## src/rtl/dmem_arbiter_pkg.sv

```systemverilog
// Shared types and constants for the two-port data-memory arbiter.
package dmem_arb_pkg;

  typedef enum logic [1:0] {
    IDLE = 2'd0,
    CMD  = 2'd1,
    RESP = 2'd2
  } state_t;

  localparam logic PORT_MEM  = 1'b0;
  localparam logic PORT_DBG  = 1'b1;
  localparam int   MEM_DEPTH = 8192;

endpackage

```

## src/rtl/dmem_arbiter_if.sv

```systemverilog
// Requester handshake and memory command/response bus of the arbiter.
interface dmem_arbiter_if #(
  parameter int ADDR_W = 64,
  parameter int DATA_W = 64
);

  logic              req0;
  logic              req1;
  logic              we0;
  logic              we1;
  logic [ADDR_W-1:0] addr0;
  logic [ADDR_W-1:0] addr1;
  logic [DATA_W-1:0] wdata0;
  logic [DATA_W-1:0] wdata1;
  logic              gnt0;
  logic              gnt1;
  logic              rvalid0;
  logic              rvalid1;
  logic [DATA_W-1:0] rdata;
  logic              rerr;

  logic              mem_readEN;
  logic              mem_writeEn;
  logic [ADDR_W-1:0] mem_addr;
  logic [DATA_W-1:0] mem_wdata;
  logic [DATA_W-1:0] mem_rdata;
  logic              mem_err;

  // Arbiter side: takes requests and memory responses, drives grants and commands.
  modport slave (
    input  req0, req1, we0, we1, addr0, addr1, wdata0, wdata1,
    output gnt0, gnt1, rvalid0, rvalid1, rdata, rerr,
    output mem_readEN, mem_writeEn, mem_addr, mem_wdata,
    input  mem_rdata, mem_err
  );

  // Environment side: requesters plus the data memory.
  modport master (
    output req0, req1, we0, we1, addr0, addr1, wdata0, wdata1,
    input  gnt0, gnt1, rvalid0, rvalid1, rdata, rerr,
    input  mem_readEN, mem_writeEn, mem_addr, mem_wdata,
    output mem_rdata, mem_err
  );

endinterface

```

## src/rtl/dmem_arbiter_rr_pick2.sv

```systemverilog
// Two-way round-robin pick: a lone requester wins, a tie goes to the port
// that did not own the previous transaction.
module rr_pick2
  import dmem_arb_pkg::*;
(
  input  logic req0,
  input  logic req1,
  input  logic last_owner,
  output logic winner,
  output logic any_req
);

  always_comb begin
    // NOTE: every output gets a default first so no path through the block
    // leaves it unassigned, which would otherwise infer a latch.
    winner  = PORT_MEM;
    any_req = req0 | req1;
    if (req0 && req1) begin
      winner = ~last_owner;
    end else if (req1) begin
      winner = PORT_DBG;
    end
  end

endmodule

```

## src/rtl/dmem_arbiter.sv

```systemverilog
// Round-robin arbiter sharing the single-port data memory between the memory
// stage (port 0) and the loader/debug port (port 1), one transaction at a time.
module dmem_arbiter
  import dmem_arb_pkg::*;
#(
  parameter int ADDR_W = 64,
  parameter int DATA_W = 64
) (
  input  logic           clk,
  input  logic           reset,
  dmem_arbiter_if.slave  bus,
  output logic           busy
);

  state_t            state;
  logic              owner;
  logic              last_owner;
  logic              cur_we;
  logic [1:0]        gnt_q;
  logic [1:0]        rvalid_q;
  logic [DATA_W-1:0] rdata_q;
  logic              rerr_q;
  logic              rd_en_q;
  logic              wr_en_q;
  logic [ADDR_W-1:0] addr_q;
  logic [DATA_W-1:0] wdata_q;

  logic              winner;
  logic              any_req;
  logic              sel_we;
  logic [ADDR_W-1:0] sel_addr;
  logic [DATA_W-1:0] sel_wdata;

  rr_pick2 u_pick (
    .req0       (bus.req0),
    .req1       (bus.req1),
    .last_owner (last_owner),
    .winner     (winner),
    .any_req    (any_req)
  );

  assign sel_we    = winner ? bus.we1    : bus.we0;
  assign sel_addr  = winner ? bus.addr1  : bus.addr0;
  assign sel_wdata = winner ? bus.wdata1 : bus.wdata0;

  always_ff @(posedge clk) begin
    if (reset) begin
      state      <= IDLE;
      owner      <= PORT_MEM;
      last_owner <= PORT_DBG;
      cur_we     <= 1'b0;
      gnt_q      <= '0;
      rvalid_q   <= '0;
      rdata_q    <= '0;
      rerr_q     <= 1'b0;
      rd_en_q    <= 1'b0;
      wr_en_q    <= 1'b0;
      addr_q     <= '0;
      wdata_q    <= '0;
    end else begin
      // NOTE: state is updated with non-blocking assignments so every register
      // sees the pre-edge values; the pulse defaults below are then overridden
      // by the branch that fires this cycle.
      gnt_q    <= '0;
      rvalid_q <= '0;
      unique case (state)
        IDLE: begin
          if (any_req) begin
            owner         <= winner;
            last_owner    <= winner;
            cur_we        <= sel_we;
            addr_q        <= sel_addr;
            wdata_q       <= sel_wdata;
            rd_en_q       <= ~sel_we;
            wr_en_q       <= sel_we;
            gnt_q[winner] <= 1'b1;
            state         <= CMD;
          end
        end
        CMD: begin
          // The memory samples the enables on this edge; drop them right after.
          rd_en_q <= 1'b0;
          wr_en_q <= 1'b0;
          addr_q  <= '0;
          wdata_q <= '0;
          state   <= RESP;
        end
        RESP: begin
          rdata_q         <= cur_we ? '0 : bus.mem_rdata;
          rerr_q          <= bus.mem_err;
          rvalid_q[owner] <= 1'b1;
          state           <= IDLE;
        end
        default: begin
          rd_en_q <= 1'b0;
          wr_en_q <= 1'b0;
          state   <= IDLE;
        end
      endcase
    end
  end

  assign bus.gnt0        = gnt_q[PORT_MEM];
  assign bus.gnt1        = gnt_q[PORT_DBG];
  assign bus.rvalid0     = rvalid_q[PORT_MEM];
  assign bus.rvalid1     = rvalid_q[PORT_DBG];
  assign bus.rdata       = rdata_q;
  assign bus.rerr        = rerr_q;
  assign bus.mem_readEN  = rd_en_q;
  assign bus.mem_writeEn = wr_en_q;
  assign bus.mem_addr    = addr_q;
  assign bus.mem_wdata   = wdata_q;
  assign busy            = (state != IDLE);

endmodule

```

## src/flat_wrapper.sv

```systemverilog
// flat-port wrapper written by rule: the top's interface ports become plain ports
module dmem_arbiter_flat import dmem_arb_pkg::*;
#(
  parameter int ADDR_W = 64,
  parameter int DATA_W = 64
)
  (clk, reset, busy, bus_req0, bus_req1, bus_we0, bus_we1, bus_addr0, bus_addr1, bus_wdata0, bus_wdata1, bus_gnt0, bus_gnt1, bus_rvalid0, bus_rvalid1, bus_rdata, bus_rerr, bus_mem_readEN, bus_mem_writeEn, bus_mem_addr, bus_mem_wdata, bus_mem_rdata, bus_mem_err);
  dmem_arbiter_if #(.ADDR_W(ADDR_W), .DATA_W(DATA_W)) bus_i ();
  input  logic clk;
  input  logic reset;
  output logic busy;
  input wire logic [$bits(bus_i.req0)-1:0] bus_req0;
  input wire logic [$bits(bus_i.req1)-1:0] bus_req1;
  input wire logic [$bits(bus_i.we0)-1:0] bus_we0;
  input wire logic [$bits(bus_i.we1)-1:0] bus_we1;
  input wire logic [$bits(bus_i.addr0)-1:0] bus_addr0;
  input wire logic [$bits(bus_i.addr1)-1:0] bus_addr1;
  input wire logic [$bits(bus_i.wdata0)-1:0] bus_wdata0;
  input wire logic [$bits(bus_i.wdata1)-1:0] bus_wdata1;
  output wire logic [$bits(bus_i.gnt0)-1:0] bus_gnt0;
  output wire logic [$bits(bus_i.gnt1)-1:0] bus_gnt1;
  output wire logic [$bits(bus_i.rvalid0)-1:0] bus_rvalid0;
  output wire logic [$bits(bus_i.rvalid1)-1:0] bus_rvalid1;
  output wire logic [$bits(bus_i.rdata)-1:0] bus_rdata;
  output wire logic [$bits(bus_i.rerr)-1:0] bus_rerr;
  output wire logic [$bits(bus_i.mem_readEN)-1:0] bus_mem_readEN;
  output wire logic [$bits(bus_i.mem_writeEn)-1:0] bus_mem_writeEn;
  output wire logic [$bits(bus_i.mem_addr)-1:0] bus_mem_addr;
  output wire logic [$bits(bus_i.mem_wdata)-1:0] bus_mem_wdata;
  input wire logic [$bits(bus_i.mem_rdata)-1:0] bus_mem_rdata;
  input wire logic [$bits(bus_i.mem_err)-1:0] bus_mem_err;
  assign bus_i.req0 = bus_req0;
  assign bus_i.req1 = bus_req1;
  assign bus_i.we0 = bus_we0;
  assign bus_i.we1 = bus_we1;
  assign bus_i.addr0 = bus_addr0;
  assign bus_i.addr1 = bus_addr1;
  assign bus_i.wdata0 = bus_wdata0;
  assign bus_i.wdata1 = bus_wdata1;
  assign bus_gnt0 = bus_i.gnt0;
  assign bus_gnt1 = bus_i.gnt1;
  assign bus_rvalid0 = bus_i.rvalid0;
  assign bus_rvalid1 = bus_i.rvalid1;
  assign bus_rdata = bus_i.rdata;
  assign bus_rerr = bus_i.rerr;
  assign bus_mem_readEN = bus_i.mem_readEN;
  assign bus_mem_writeEn = bus_i.mem_writeEn;
  assign bus_mem_addr = bus_i.mem_addr;
  assign bus_mem_wdata = bus_i.mem_wdata;
  assign bus_i.mem_rdata = bus_mem_rdata;
  assign bus_i.mem_err = bus_mem_err;
  dmem_arbiter #(.ADDR_W(ADDR_W), .DATA_W(DATA_W)) u_core (.clk(clk), .reset(reset), .bus(bus_i), .busy(busy));
endmodule
```

## config.mk

```make
export PLATFORM = asap7
export DESIGN_NAME = dmem_arbiter_flat
export DESIGN_NICKNAME = d
export VERILOG_FILES = /design/src/rtl/dmem_arbiter_pkg.sv /design/src/rtl/dmem_arbiter_if.sv /design/src/rtl/dmem_arbiter_rr_pick2.sv /design/src/rtl/dmem_arbiter.sv /design/src/flat_wrapper.sv
export SDC_FILE = /design/constraint.sdc
export NUM_CORES = 1
export LEC_CHECK = 0
export BUFFER_PORTS_ARGS = -buffer_cell BUFx2_ASAP7_75t_R
export CAP_MARGIN = 20
export CORE_MARGIN = 1
export CORE_UTILIZATION = 49
export CORNER = TC
export CTS_BUF_LIST = BUFx2_ASAP7_75t_R
export CTS_CLUSTER_DIAMETER = 20
export DETAILED_ROUTE_END_ITERATION = 10
export GPL_TIMING_DRIVEN = 1
export PLACE_DENSITY_LB_ADDON = 0.05
export SLEW_MARGIN = 25
export SYNTH_ARGS = -nofsm -noshare
export SYNTH_HDL_FRONTEND = slang
export SYNTH_HIERARCHICAL = 1
export SYNTH_MINIMUM_KEEP_SIZE = 0
export SYNTH_SLANG_ARGS = --single-unit
```

## constraint.sdc

```tcl
# times in ps, capacitances in fF
create_clock -name clk -period 310 [get_ports clk]
set_clock_uncertainty 20 [all_clocks]
set_input_delay 31 -clock clk [delete_from_list [all_inputs] [get_ports clk]]
set_output_delay 31 -clock clk [all_outputs]
set_load 5 [all_outputs]
```

Yosys cells after proc, flatten, opt, wreduce, memory -nomap -nowiden. Cells that the tools add are included.

Memory bits (read-only): 0. Bits of input ports: 327. Register bits: 204. Bits in latches: 0. Output and inout port bits: 200. Bits in writable memories: 0. Word-level logic and storage cells: 56. Memories kept: 0.

Multiplexer cells: 20. Equality and inequality tests: 3. $mul: 0. Add/sub/neg operators: 0. Magnitude comparators: 4. Shifts and indexed selects: 0. Reductions and logical operators: 11. Bitwise operators: 6. Divide/modulo/power cells: 0.

Operators by type and width (count): $mux W64 (5); $pmux W64 S2 (2); $mux W1 (7); $reduce_and A2 Y1 (3); $not A1 Y1 (5); $lt A1 B2 Y1 const B (2); $pmux W1 S2 (2); $pmux W2 S2 (1); $reduce_bool A2 Y1 (2); $logic_and A1 B1 Y1 (3); $reduce_or A3 Y1 (1); $demux W1 S1 (2); $eq A2 B1 Y1 const B (1); $eq A2 B2 Y1 const B (1); $ge A1 B1 Y1 const B (2); $logic_not A2 Y1 (1); $mux W2 (1); $ne A2 B1 Y1 const B (1); $reduce_or A2 Y1 (1); $or A1 B1 Y1 (1).

Logic depth before layout (Yosys ltp). Gate-level depths: netlist of the first run.

Word-level depth: 6. Depth in mapped cells: 7. Depth with buffers taken out: 5.

Modules after synthesis. The synthesis of the first run kept the hierarchy.

By module, submodules not included: dmem_arbiter (times used 1, seq. area each 59.486 um^2, area an instance 134.384 um^2, cells an instance 960); rr_pick2 (times used 1, seq. area each 0.000 um^2, area an instance 0.262 um^2, cells an instance 3).

Least setup slack after synthesis of the first run. No wires, ideal clock.

Path kind: flip-flop to flip-flop. Start: register u_core.last_owner. End: register u_core.addr_q[0], in the netlist u_core/bus.mem_addr[0]. Cell stages (with the launch flop): 8. Setup time: 21.5 ps. Path buffers: 2. Arrival: 212.4 ps. Required time: 268.5 ps. Setup slack: 56.1 ps. Clock period less this slack: 253.9 ps. Cell sequence: DFFHQNx1 > INVx1 > AOI21x1 > INVx1 > BUFx2 > BUFx2 > AOI21x1 > OAI22x1.

Word-level cells in the longest chain between the ends: 5.

RTL lines: start, declared (line dmem_arbiter.sv:17) `logic last_owner;`; start signal, assigned (line dmem_arbiter.sv:70) `last_owner <= winner;`; $not A1 Y1 (line dmem_arbiter_rr_pick2.sv:19) `winner = ~last_owner;`; $mux W1 (line dmem_arbiter_rr_pick2.sv:18) `if (req0 && req1) begin`; named net u_core.winner (line dmem_arbiter.sv:28) `logic winner;`; $mux W64 (line dmem_arbiter.sv:43) `assign sel_addr = winner ? bus.addr1 : bus.addr0;`; $mux W64 (line dmem_arbiter.sv:68) `if (any_req) begin`; $pmux W64 S2 (line dmem_arbiter.sv:66) `unique case (state)`; end signal, assigned (line dmem_arbiter.sv:72) `addr_q <= sel_addr;`; end, declared (line dmem_arbiter.sv:25) `logic [ADDR_W-1:0] addr_q;`.

The timed path passes the listed nets, and every way through them passes these cells. The select of a mux whose other input is x is not followed. A chain may end at the register's enable or synchronous reset.

Worst setup path in the final report of the first run.
Start: register u_core.last_owner. End: register u_core.wdata_q[38], in the netlist u_core/bus.mem_wdata[38].

Word-level cells in the longest chain between the ends: 5.

RTL lines: $not A1 Y1 (line dmem_arbiter_rr_pick2.sv:19); $mux W1 (line dmem_arbiter_rr_pick2.sv:18); named net u_core.winner (line dmem_arbiter.sv:28); $mux W64 (line dmem_arbiter.sv:44) `assign sel_wdata = winner ? bus.wdata1 : bus.wdata0;`; $mux W64 (line dmem_arbiter.sv:68); $pmux W64 S2 (line dmem_arbiter.sv:66); end signal, assigned (line dmem_arbiter.sv:73) `wdata_q <= sel_wdata;`; end, declared (line dmem_arbiter.sv:26) `logic [DATA_W-1:0] wdata_q;`.

The timed path passes the listed nets, and every way through them passes these cells. The select of a mux whose other input is x is not followed.

==> impl_metrics.ini, run 1 <==
[outcome]
status = finished with violations
violations = hold timing, setup timing

[placed_design]
dpl.cell_count = 1560
dpl_cell_area_sq_um = 171
dpl.hpwl_microns = 2830
port-buffer-count = 526
place.gp.congestion = 0.568

[power]
power.leakage_nw = 210
powerDensity_nw_per_um2 = 8880
ir_drop_mv = 7.30
total_power_mw = 2.03

[critical_path]
cp_slowest_cell = DFFHQNx1
crit_chain = INVx1, AOI21x1, INVx4, BUFx24, AOI21x1, BUFx2, OAI22x1, BUFx2
worst_ep_arrival_time_ps = 375
cp_data_required_time_ps = 370
cp_slowest_stage_delay_ps = 57
startpoint_type = register
worstPathMaxFanout = 54
crit_type = reg2reg
end_kind = register

[detailed_routing]
drt_iter0_drc = 335
final_antenna_net_count = 0
drc = 0
vias = 15100
wl_m3_microns = 2630
m4_wirelength_microns = 788
wl_m2_microns = 1480
firstDrtPassIters = 4
wirelength_microns = 5370
wl_per_cell_microns = 2.29
via_per_inst = 6.44

[yosys]
syn_avg_cell_area_sq_um = 0.140
ys_top_cells_by_count = DFFHQNx1, INVx1, AND2x2
netlist.area_leader.share_pct = 44.2
syn_inst = 963
syn-num-nets = 1290
netlist.top_cell.by_area = DFFHQNx1
ys_types = 25
synth_area_leaders = DFFHQNx1, OAI22x1, AOI21x1
synth_ff_type = DFFHQNx1
synthesis.area_sq_um = 135
ys_seq_elements = 204
ys_warn_count = 34
async_flop_share_pct = 0
ys_seq_area_share_pct = 44.2

[min_path]
min_path_type = in2reg

[clock_tree]
clkTransAtPathRegs_ps = 25
htree_levels = 2
cts_tree = done
numClockSinks = 204
root_buffer = BUFx2
cts_buffer_depth = 3
cts_buffers = 38
clkLatencyLatePin_ps = 92

[layout]
drive_above_1_share_pct = 66.6
n_antenna_cell = 0
finalNonFillerCells = 2344
syn_to_final_growth_pct = 69.4
nFillCells = 1068
final_cell_area_sq_um = 228
multi_input_area_sq_um = 56.7
layout.nets = 2528
ff_latch_area_sq_um = 59.5

[global_route]
grt_max_degree = 80
grt_pass1_wl_microns = 6340
grt.overflow.total = 0
track_usage_pct = 14.4
grt_pass1_vias = 12400

[floorplanning]
coreArea_sq_um = 272
start_util_pct = 49.5
die_x_microns = 18.6
die_y_microns = 18.6
pin_count = 527
die_area_sq_um = 345
std_cell_rows = 61

[timing]
worstMarginPinSlew_ps = 138
finalHoldViolCount = 115
holdWs_ps = -47.0
maxSlewViolCount = 0
fin_crit_ps = 315
setup_ws_ps = -5.37
grt_setup_unrepaired = yes
fin_crit_sh_pct = 102
setup_viol = 5
slew_headroom_pct = 56.9
fmax_mhz = 3170

[flow_run]
drv_cap = 0
-- stage by stage --
step                util, %  TNS [ps]  setup WS, ps  hold slack (ps)
finish                 83.8     -7.79         -5.37            -47.0
global route           83.8     -25.9         -9.22            -56.4
CTS                    73.1         0         0.748            -64.3
detailed placement     62.7         0          40.4             32.1
global placement       62.7         0          41.9             31.8
floorplan                 -         0          56.1             18.1
-- cell type report --
type | count | area share [%]
sequential | 204 | 26.1
inverter | 207 | 4.01
clock inverter | 11 | 0.294
timing repair buffer | 1271 | 41.6
multi-input combinational | 479 | 24.8
clock buffer | 50 | 1.60
tap | 122 | 1.56
-- where the power goes --
group / leakage [nW] / internal (mW) / total (mW) / switching (mW)
combinational: 160 / 0.324 / 0.665 / 0.341
clock: 4.02 / 0.168 / 0.472 / 0.303
sequential: 45.6 / 0.852 / 0.889 / 0.0377
-- kinds of logic after synthesis --
kind of cell,synth area share [%]
AOI/OAI and AO/OA,32.1
buffers and inverters,13.9
DFF,44.2
and+or+nand+nor,9.81
-- worst max-delay path, delay by kind of cell, from the launching register on --
kind / cells / cell delay, ps
compound gates: 3 / 65
flops: 1 / 57
buf+inv: 5 / 119
-- worst paths after layout --
path | from | endpoint | slack, ps | depth (start not counted)
hold reg to reg | u_core/bus.mem_wdata[54]$_SDFFE_PP0P_ | u_core/bus.mem_wdata[54]$_SDFFE_PP0P_ | 32 | 1
hold / removal | bus_wdata1[54] | u_core/bus.mem_wdata[54]$_SDFFE_PP0P_ | -47 | 4
setup reg to reg | u_core/last_owner$_SDFFE_PP1P_ | u_core/bus.mem_wdata[38]$_SDFFE_PP0P_ | -5 | 8
setup / recovery | u_core/last_owner$_SDFFE_PP1P_ | u_core/bus.mem_wdata[38]$_SDFFE_PP0P_ | -5 | 8
-- placed cells by master (no fill, tap or decap), types with 3 or more instances in the layout --
cell type / Yosys / final
AND2x2: 132 / 129
AND2x4: 0 / 3
AND3x1: 3 / 3
AO22x1: 64 / 64
AOI21x1: 130 / 130
BUFx10: 0 / 3
BUFx2: 29 / 1295
BUFx3: 15 / 9
BUFx6f: 12 / 11
DFFHQNx1: 204 / 202
INVx1: 204 / 203
INVx2: 2 / 11
INVx3: 1 / 3
NAND2x1: 4 / 4
OA211x2: 3 / 3
OAI22x1: 128 / 128
OR2x2: 3 / 3
-- per-layer routing --
layer / track usage, % / share of wire (%)
M6: 0 / 0.037
M2: 27.2 / 28
M3: 27.4 / 49
M5: 7.37 / 8.6
M4: 9.30 / 15
M7: 0 / 0.15
-- what timing repair did --
item | CTS | global route
setup buffers | 0 | 3
hold buffers | 328 | 392
endpoints found under the hold margin | 202 | 202
gates resized for setup | 0 | 10
setup endpoints to repair | 0 | 29
-- registers in the layout, summed over array words and instances (netlist names), 2 cells and up --
register and flops:
u_core/bus.mem_wdata 64, u_core/bus.mem_addr 64, u_core/gnt_q 2, u_core/bus.rdata 64, u_core/rvalid_q 2, u_core/state 2
Power figures use the tool's default switching activity.
==> inputs of run 2 (changes only) <==
ABC_AREA = 1   (was not set)
CORE_UTILIZATION = 51   (was 49)
==> impl_metrics.ini, run 2 <==
[critical_path]
startpoint_type = register
cp_data_required_time_ps = 377
cp_slowest_cell = DFFHQNx1
reg2regPathDepth = 6
crit_chain = NAND2x2, NOR2x1, NAND2x1, BUFx24, OAI22x1, BUFx2
regToRegEndpoint = u_core/bus.mem_addr[36]$_SDFFE_PP0P_
worstPathMaxFanout = 84
worst-r2r-setup-slack_ps = -19
crit_type = reg2reg
end_kind = register
cp_slowest_stage_delay_ps = 77
worst_ep_arrival_time_ps = 396
r2r-start = u_core/state[0]$_SDFFE_PP0P_

[detailed_routing]
drc = 0
wirelength_microns = 6490
drt_iter0_drc = 323
wl_m3_microns = 3260
highest_layer = M7
firstDrtPassIters = 4
vias = 18700
wl_m2_microns = 1800
via_per_inst = 6.46
wl_per_cell_microns = 2.25
final_antenna_net_count = 0
m4_wirelength_microns = 893

[yosys]
yosys.cell_count.top_type = INVx1
netlist.top_cell.by_area = DFFHQNx1
synthesis.area_sq_um = 164
ys_warn_count = 34
synth_area_leaders = DFFHQNx1, AOI21x1, NAND2x1
syn-num-nets = 1682
async_flop_share_pct = 0
syn_avg_cell_area_sq_um = 0.121
ys_seq_area_share_pct = 36.3
ys_seq_elements = 204
synth_ff_type = DFFHQNx1
syn_inst = 1355
ys_types = 20
netlist.area_leader.share_pct = 36.3
ys_top_cells_by_count = INVx1, DFFHQNx1, NAND2x1

[global_route]
grt_pass1_vias = 15000
grt_pass1_wl_microns = 7280
track_usage_pct = 14.3
grt_max_degree = 150
grt.overflow.total = 0

[timing]
setup_ws_ps = -19.5
worstMarginPinSlew_ps = 204
maxSlewViolCount = 0
fin_crit_ps = 329
holdWs_ps = -41.8
slew_headroom_pct = 36.3
fin_crit_sh_pct = 106
setup_viol = 29
finalHoldViolCount = 73
fmax_mhz = 3040
fin_setup_tns_ps = -242

[placed_design]
dpl_cell_area_sq_um = 201
place.gp.congestion = 0.590
port-buffer-count = 526
pre_cts_slack_ps = 34.0
dpl.cell_count = 1933
dpl.hpwl_microns = 3190

[floorplanning]
coreArea_sq_um = 319
pin_count = 527
die_area_sq_um = 397
std_cell_rows = 66
die_y_microns = 19.9
die_x_microns = 19.9
start_util_pct = 51.4

[layout]
finalNonFillerCells = 2888
fin_util_pct = 85.6
nFillCells = 1173
final_common_cell = BUFx2
final_cell_mix = BUFx2, INVx1, DFFHQNx1
final_cell_area_sq_um = 273
drive_above_1_share_pct = 60.3
syn_to_final_growth_pct = 66.5
layout.nets = 3060
n_antenna_cell = 0

[outcome]
status = finished with violations
violations = hold timing, setup timing

[clock_tree]
cts_buffer_depth = 3
htree_levels = 2
numClockSinks = 204
root_buffer = BUFx2
clkTransAtPathRegs_ps = 27
clkLatencyLatePin_ps = 92
cts_buffers = 38
cts_tree = done

[min_path]
hold_end = u_core/bus.mem_addr[15]$_SDFFE_PP0P_
min_path_type = in2reg
holdPathStages = 5
hold_start = bus_addr1[15]

[power]
powerDensity_nw_per_um2 = 8380
ir_drop_mv = 3.41
power.leakage_nw = 247
total_power_mw = 2.28

[flow_run]
drv_cap = 0
run 2: cell types whose count changed after synthesis, moves of 43 or more:
cell,change
BUFx2,+44
NAND2x1,+162
OAI22x1,-47
NOR2x1,+111
OAI21x1,+82
INVx1,+43
run 2: critical path, delay by kind of cell, from the launching register on:
family                 cells  cell delay (ps)
AND/OR/NAND/NOR            3               60
AO/OA/AOI/OAI              1               36
flip-flops                 1               77
buffers and inverters      2               66
run 2: worst max-delay path by stage:
stage | start | endpoint | depth (start not counted)
6_report | u_core/state[0]$_SDFFE_PP0P_ | u_core/bus.mem_addr[36]$_SDFFE_PP0P_ | 6
2_1_floorplan | u_core/last_owner$_SDFFE_PP1P_ | u_core/bus.mem_addr[35]$_SDFFE_PP0P_ | 9
3_3_place_gp | bus_req0 | u_core/bus.mem_addr[11]$_SDFFE_PP0P_ | 7
5_1_grt | u_core/state[0]$_SDFFE_PP0P_ | u_core/bus.mem_addr[36]$_SDFFE_PP0P_ | 6
4_1_cts | u_core/last_owner$_SDFFE_PP1P_ | u_core/bus.mem_addr[24]$_SDFFE_PP0P_ | 8
3_5_place_dp | bus_req1 | u_core/bus.mem_addr[11]$_SDFFE_PP0P_ | 7
run 2: kinds of logic (layout without fill, tap and decap cells):
kind of cell | Yosys count | in the layout | share of synthesized area, %
flip-flops | 204 | 204 | 36.3
AO/OA/AOI/OAI | 371 | 371 | 28.4
buffers and inverters | 357 | 1758 | 12.6
AND/OR/NAND/NOR | 423 | 423 | 22.6
run 2: final cells by class:
class / instances / area (sq um) / area share (%)
Clock buffer: 59 / 4.30 / 1.58
Tap cell: 132 / 3.85 / 1.41
Timing Repair Buffer: 1443 / 110 / 40.2
Clock inverter: 4 / 0.233 / 0.0856
Inverter: 252 / 11.3 / 4.13
Sequential cell: 204 / 59.5 / 21.8
Multi-Input combinational cell: 794 / 83.8 / 30.7
run 2: power by group:
part           internal [mW]  total (mW)  switching, mW
clock network          0.190       0.489          0.299
logic                  0.424       0.912          0.488
registers              0.857       0.883         0.0259
total                   1.47        2.28          0.812
run 2: per-layer routing:
| layer | vias to the layer above | track usage (%) |
|---|---|---|
| M6 | 2 | 0 |
| M2 | 9391 | 29.1 |
| M3 | 1789 | 28.5 |
| M1 | 7002 | - |
| M7 | - | 0 |
| M5 | 2 | 5.30 |
| M4 | 479 | 7.06 |
run 2: timing repair:
action                                  in CTS  in global routing
endpoints found under the setup margin       0                 55
hold buffers                               400                482
hold endpoints to repair                   200                178
setup buffers                                0                  2
resized for setup                            0                  9
==> inputs of run 3 (changes only) <==
CORE_UTILIZATION = 52   (was 51)
SLEW_MARGIN = 20   (was 25)
SYNTH_HIERARCHICAL = not set   (was 1)
SYNTH_MINIMUM_KEEP_SIZE = not set   (was 0)
==> impl_metrics.ini, run 3 <==
[layout]
finalNonFillerCells = 3293
layout.nets = 3457
final_common_cell = BUFx2
drive_above_1_share_pct = 54.2
fin_util_pct = 87.4
final_cell_mix = BUFx2, INVx1, NAND2x1
syn_to_final_growth_pct = 65.7
final_cell_area_sq_um = 297
nFillCells = 1146
n_antenna_cell = 0

[yosys]
synth_ff_type = DFFHQNx1
synth_area_leaders = DFFHQNx1, NAND2x1, NAND3x1
syn_inst = 1634
ys_seq_elements = 204
async_flop_share_pct = 0
ys_seq_area_share_pct = 33.2
syn_avg_cell_area_sq_um = 0.110
ys_types = 19
ys_top_cells_by_count = INVx1, NAND2x1, DFFHQNx1
syn-num-nets = 1961
yosys.cell_count.top_type = INVx1
ys_warn_count = 1
netlist.area_leader.share_pct = 33.2
netlist.top_cell.by_area = DFFHQNx1
synthesis.area_sq_um = 179

[floorplanning]
pin_count = 527
std_cell_rows = 68
die_area_sq_um = 423
die_y_microns = 20.6
start_util_pct = 52.7
coreArea_sq_um = 340
die_x_microns = 20.6

[detailed_routing]
drc = 0
firstDrtPassIters = 6
final_antenna_net_count = 0
wl_per_cell_microns = 2.08
wirelength_microns = 6840
via_per_inst = 6.16
drt_iter0_drc = 339
vias = 20300

[global_route]
grt_max_degree = 88
grt.overflow.total = 0
grt_pass1_vias = 16000
grt_pass1_wl_microns = 7890
track_usage_pct = 14.2

[placed_design]
dpl_cell_area_sq_um = 218
port-buffer-count = 526
dpl.hpwl_microns = 3290
dpl.cell_count = 2217
pre_cts_slack_ps = 50.9
place.gp.congestion = 0.588

[min_path]
hold_start = bus_wdata0[3]
min_path_type = in2reg
holdPathStages = 5

[clock_tree]
clkLatencyLatePin_ps = 95
clkTransAtPathRegs_ps = 27
numClockSinks = 204
root_buffer = BUFx2
cts_tree = done
cts_buffer_depth = 3
htree_levels = 2
cts_buffers = 39

[timing]
fin_crit_ps = 324
fin_crit_sh_pct = 105
worstMarginPinSlew_ps = 229
holdWs_ps = -41.6
slew_headroom_pct = 28.4
finalHoldViolCount = 65
setup_ws_ps = -14.4
fmax_mhz = 3080
setup_viol = 19
maxSlewViolCount = 0

[power]
powerDensity_nw_per_um2 = 7820
ir_drop_mv = 2.80
power.leakage_nw = 255

[outcome]
violations = hold timing, setup timing
status = finished with violations

[critical_path]
end_kind = register
critPathLaunch = u_core.last_owner$_SDFFE_PP1P_
regToRegEndpoint = u_core.bus.mem_addr[0]$_SDFFE_PP0P_
worst-r2r-setup-slack_ps = -14
worst_ep_arrival_time_ps = 391
r2r-start = u_core.last_owner$_SDFFE_PP1P_
startpoint_type = register
crit_path_end = u_core.bus.mem_addr[0]$_SDFFE_PP0P_
crit_type = reg2reg
reg2regPathDepth = 10
worstPathMaxFanout = 39
cp_data_required_time_ps = 377

[flow_run]
drv_cap = 0
## run 3: per-layer routing
layer  GRT usage, %  vias to the layer above  wire length (microns)
M5             6.37                        6                    470
M7                0                        -                      6
M6                0                        2                      0
M1                -                     7756                      -
M4             6.43                      454                    963
M2             29.3                    10200                   1950
M3             27.8                     1881                   3450
## run 3: worst min path at each step
stage | end | slack (ps)
CTS | u_core.bus.mem_wdata[48]$_SDFFE_PP0P_ | -51
global route | u_core.bus.mem_wdata[45]$_SDFFE_PP0P_ | -49
global placement | u_core.bus.rerr$_SDFFE_PP0P_ | 39
finish | u_core.bus.mem_wdata[3]$_SDFFE_PP0P_ | -42
floorplan | u_core.bus.rerr$_SDFFE_PP0P_ | 22
detailed placement | u_core.bus.rerr$_SDFFE_PP0P_ | 40
## run 3: timing repair
| action | in CTS | in global routing |
|---|---|---|
| resized for setup | 0 | 15 |
| setup endpoints to repair | 0 | 45 |
| hold endpoints to repair | 203 | 154 |
| setup buffers | 0 | 6 |
| hold buffers | 461 | 552 |
## run 3: per-stage QoR
step                      TNS [ps]  hold WS (ps)  total power, mW
final                         -120         -41.6             2.32
after global routing          -192         -49.2             2.38
after CTS                        0         -50.5             2.14
after detailed placement         0          39.6             1.57
after global placement           0          38.8             1.57
after floorplan                  0          21.8             1.40
## run 3: cell type report
type	count	area, sq um	area share (%)
repair buffers	1554	116	38.9
multi-input cells	866	92.8	31.2
flip-flops and latches	204	59.5	20.0
inverters	465	20.4	6.85
clock buffers	58	4.23	1.42
well taps	136	3.97	1.33
clock inverters	10	0.598	0.201
## run 3: report_power, final
group | switching (mW) | total [mW] | internal (mW)
clock network | 0.314 | 0.506 | 0.192
logic | 0.511 | 0.941 | 0.430
registers | 0.0235 | 0.877 | 0.853
## run 3: cells by family after synthesis
group	share of synthesized area, %
AOI/OAI and AO/OA	13.8
buffers and inverters	15.5
DFF	33.2
and+or+nand+nor	37.5
## run 3: critical path, stage by stage (launching register included)
cell and delay, ps:
DFFHQNx1 61, INVx1 18, AOI21x1 23, BUFx3 28, BUFx16f 25, NAND2x1 25, BUFx2 24, NAND3x1 9
BUFx2 22, AOI21x1 12, BUFx2 26
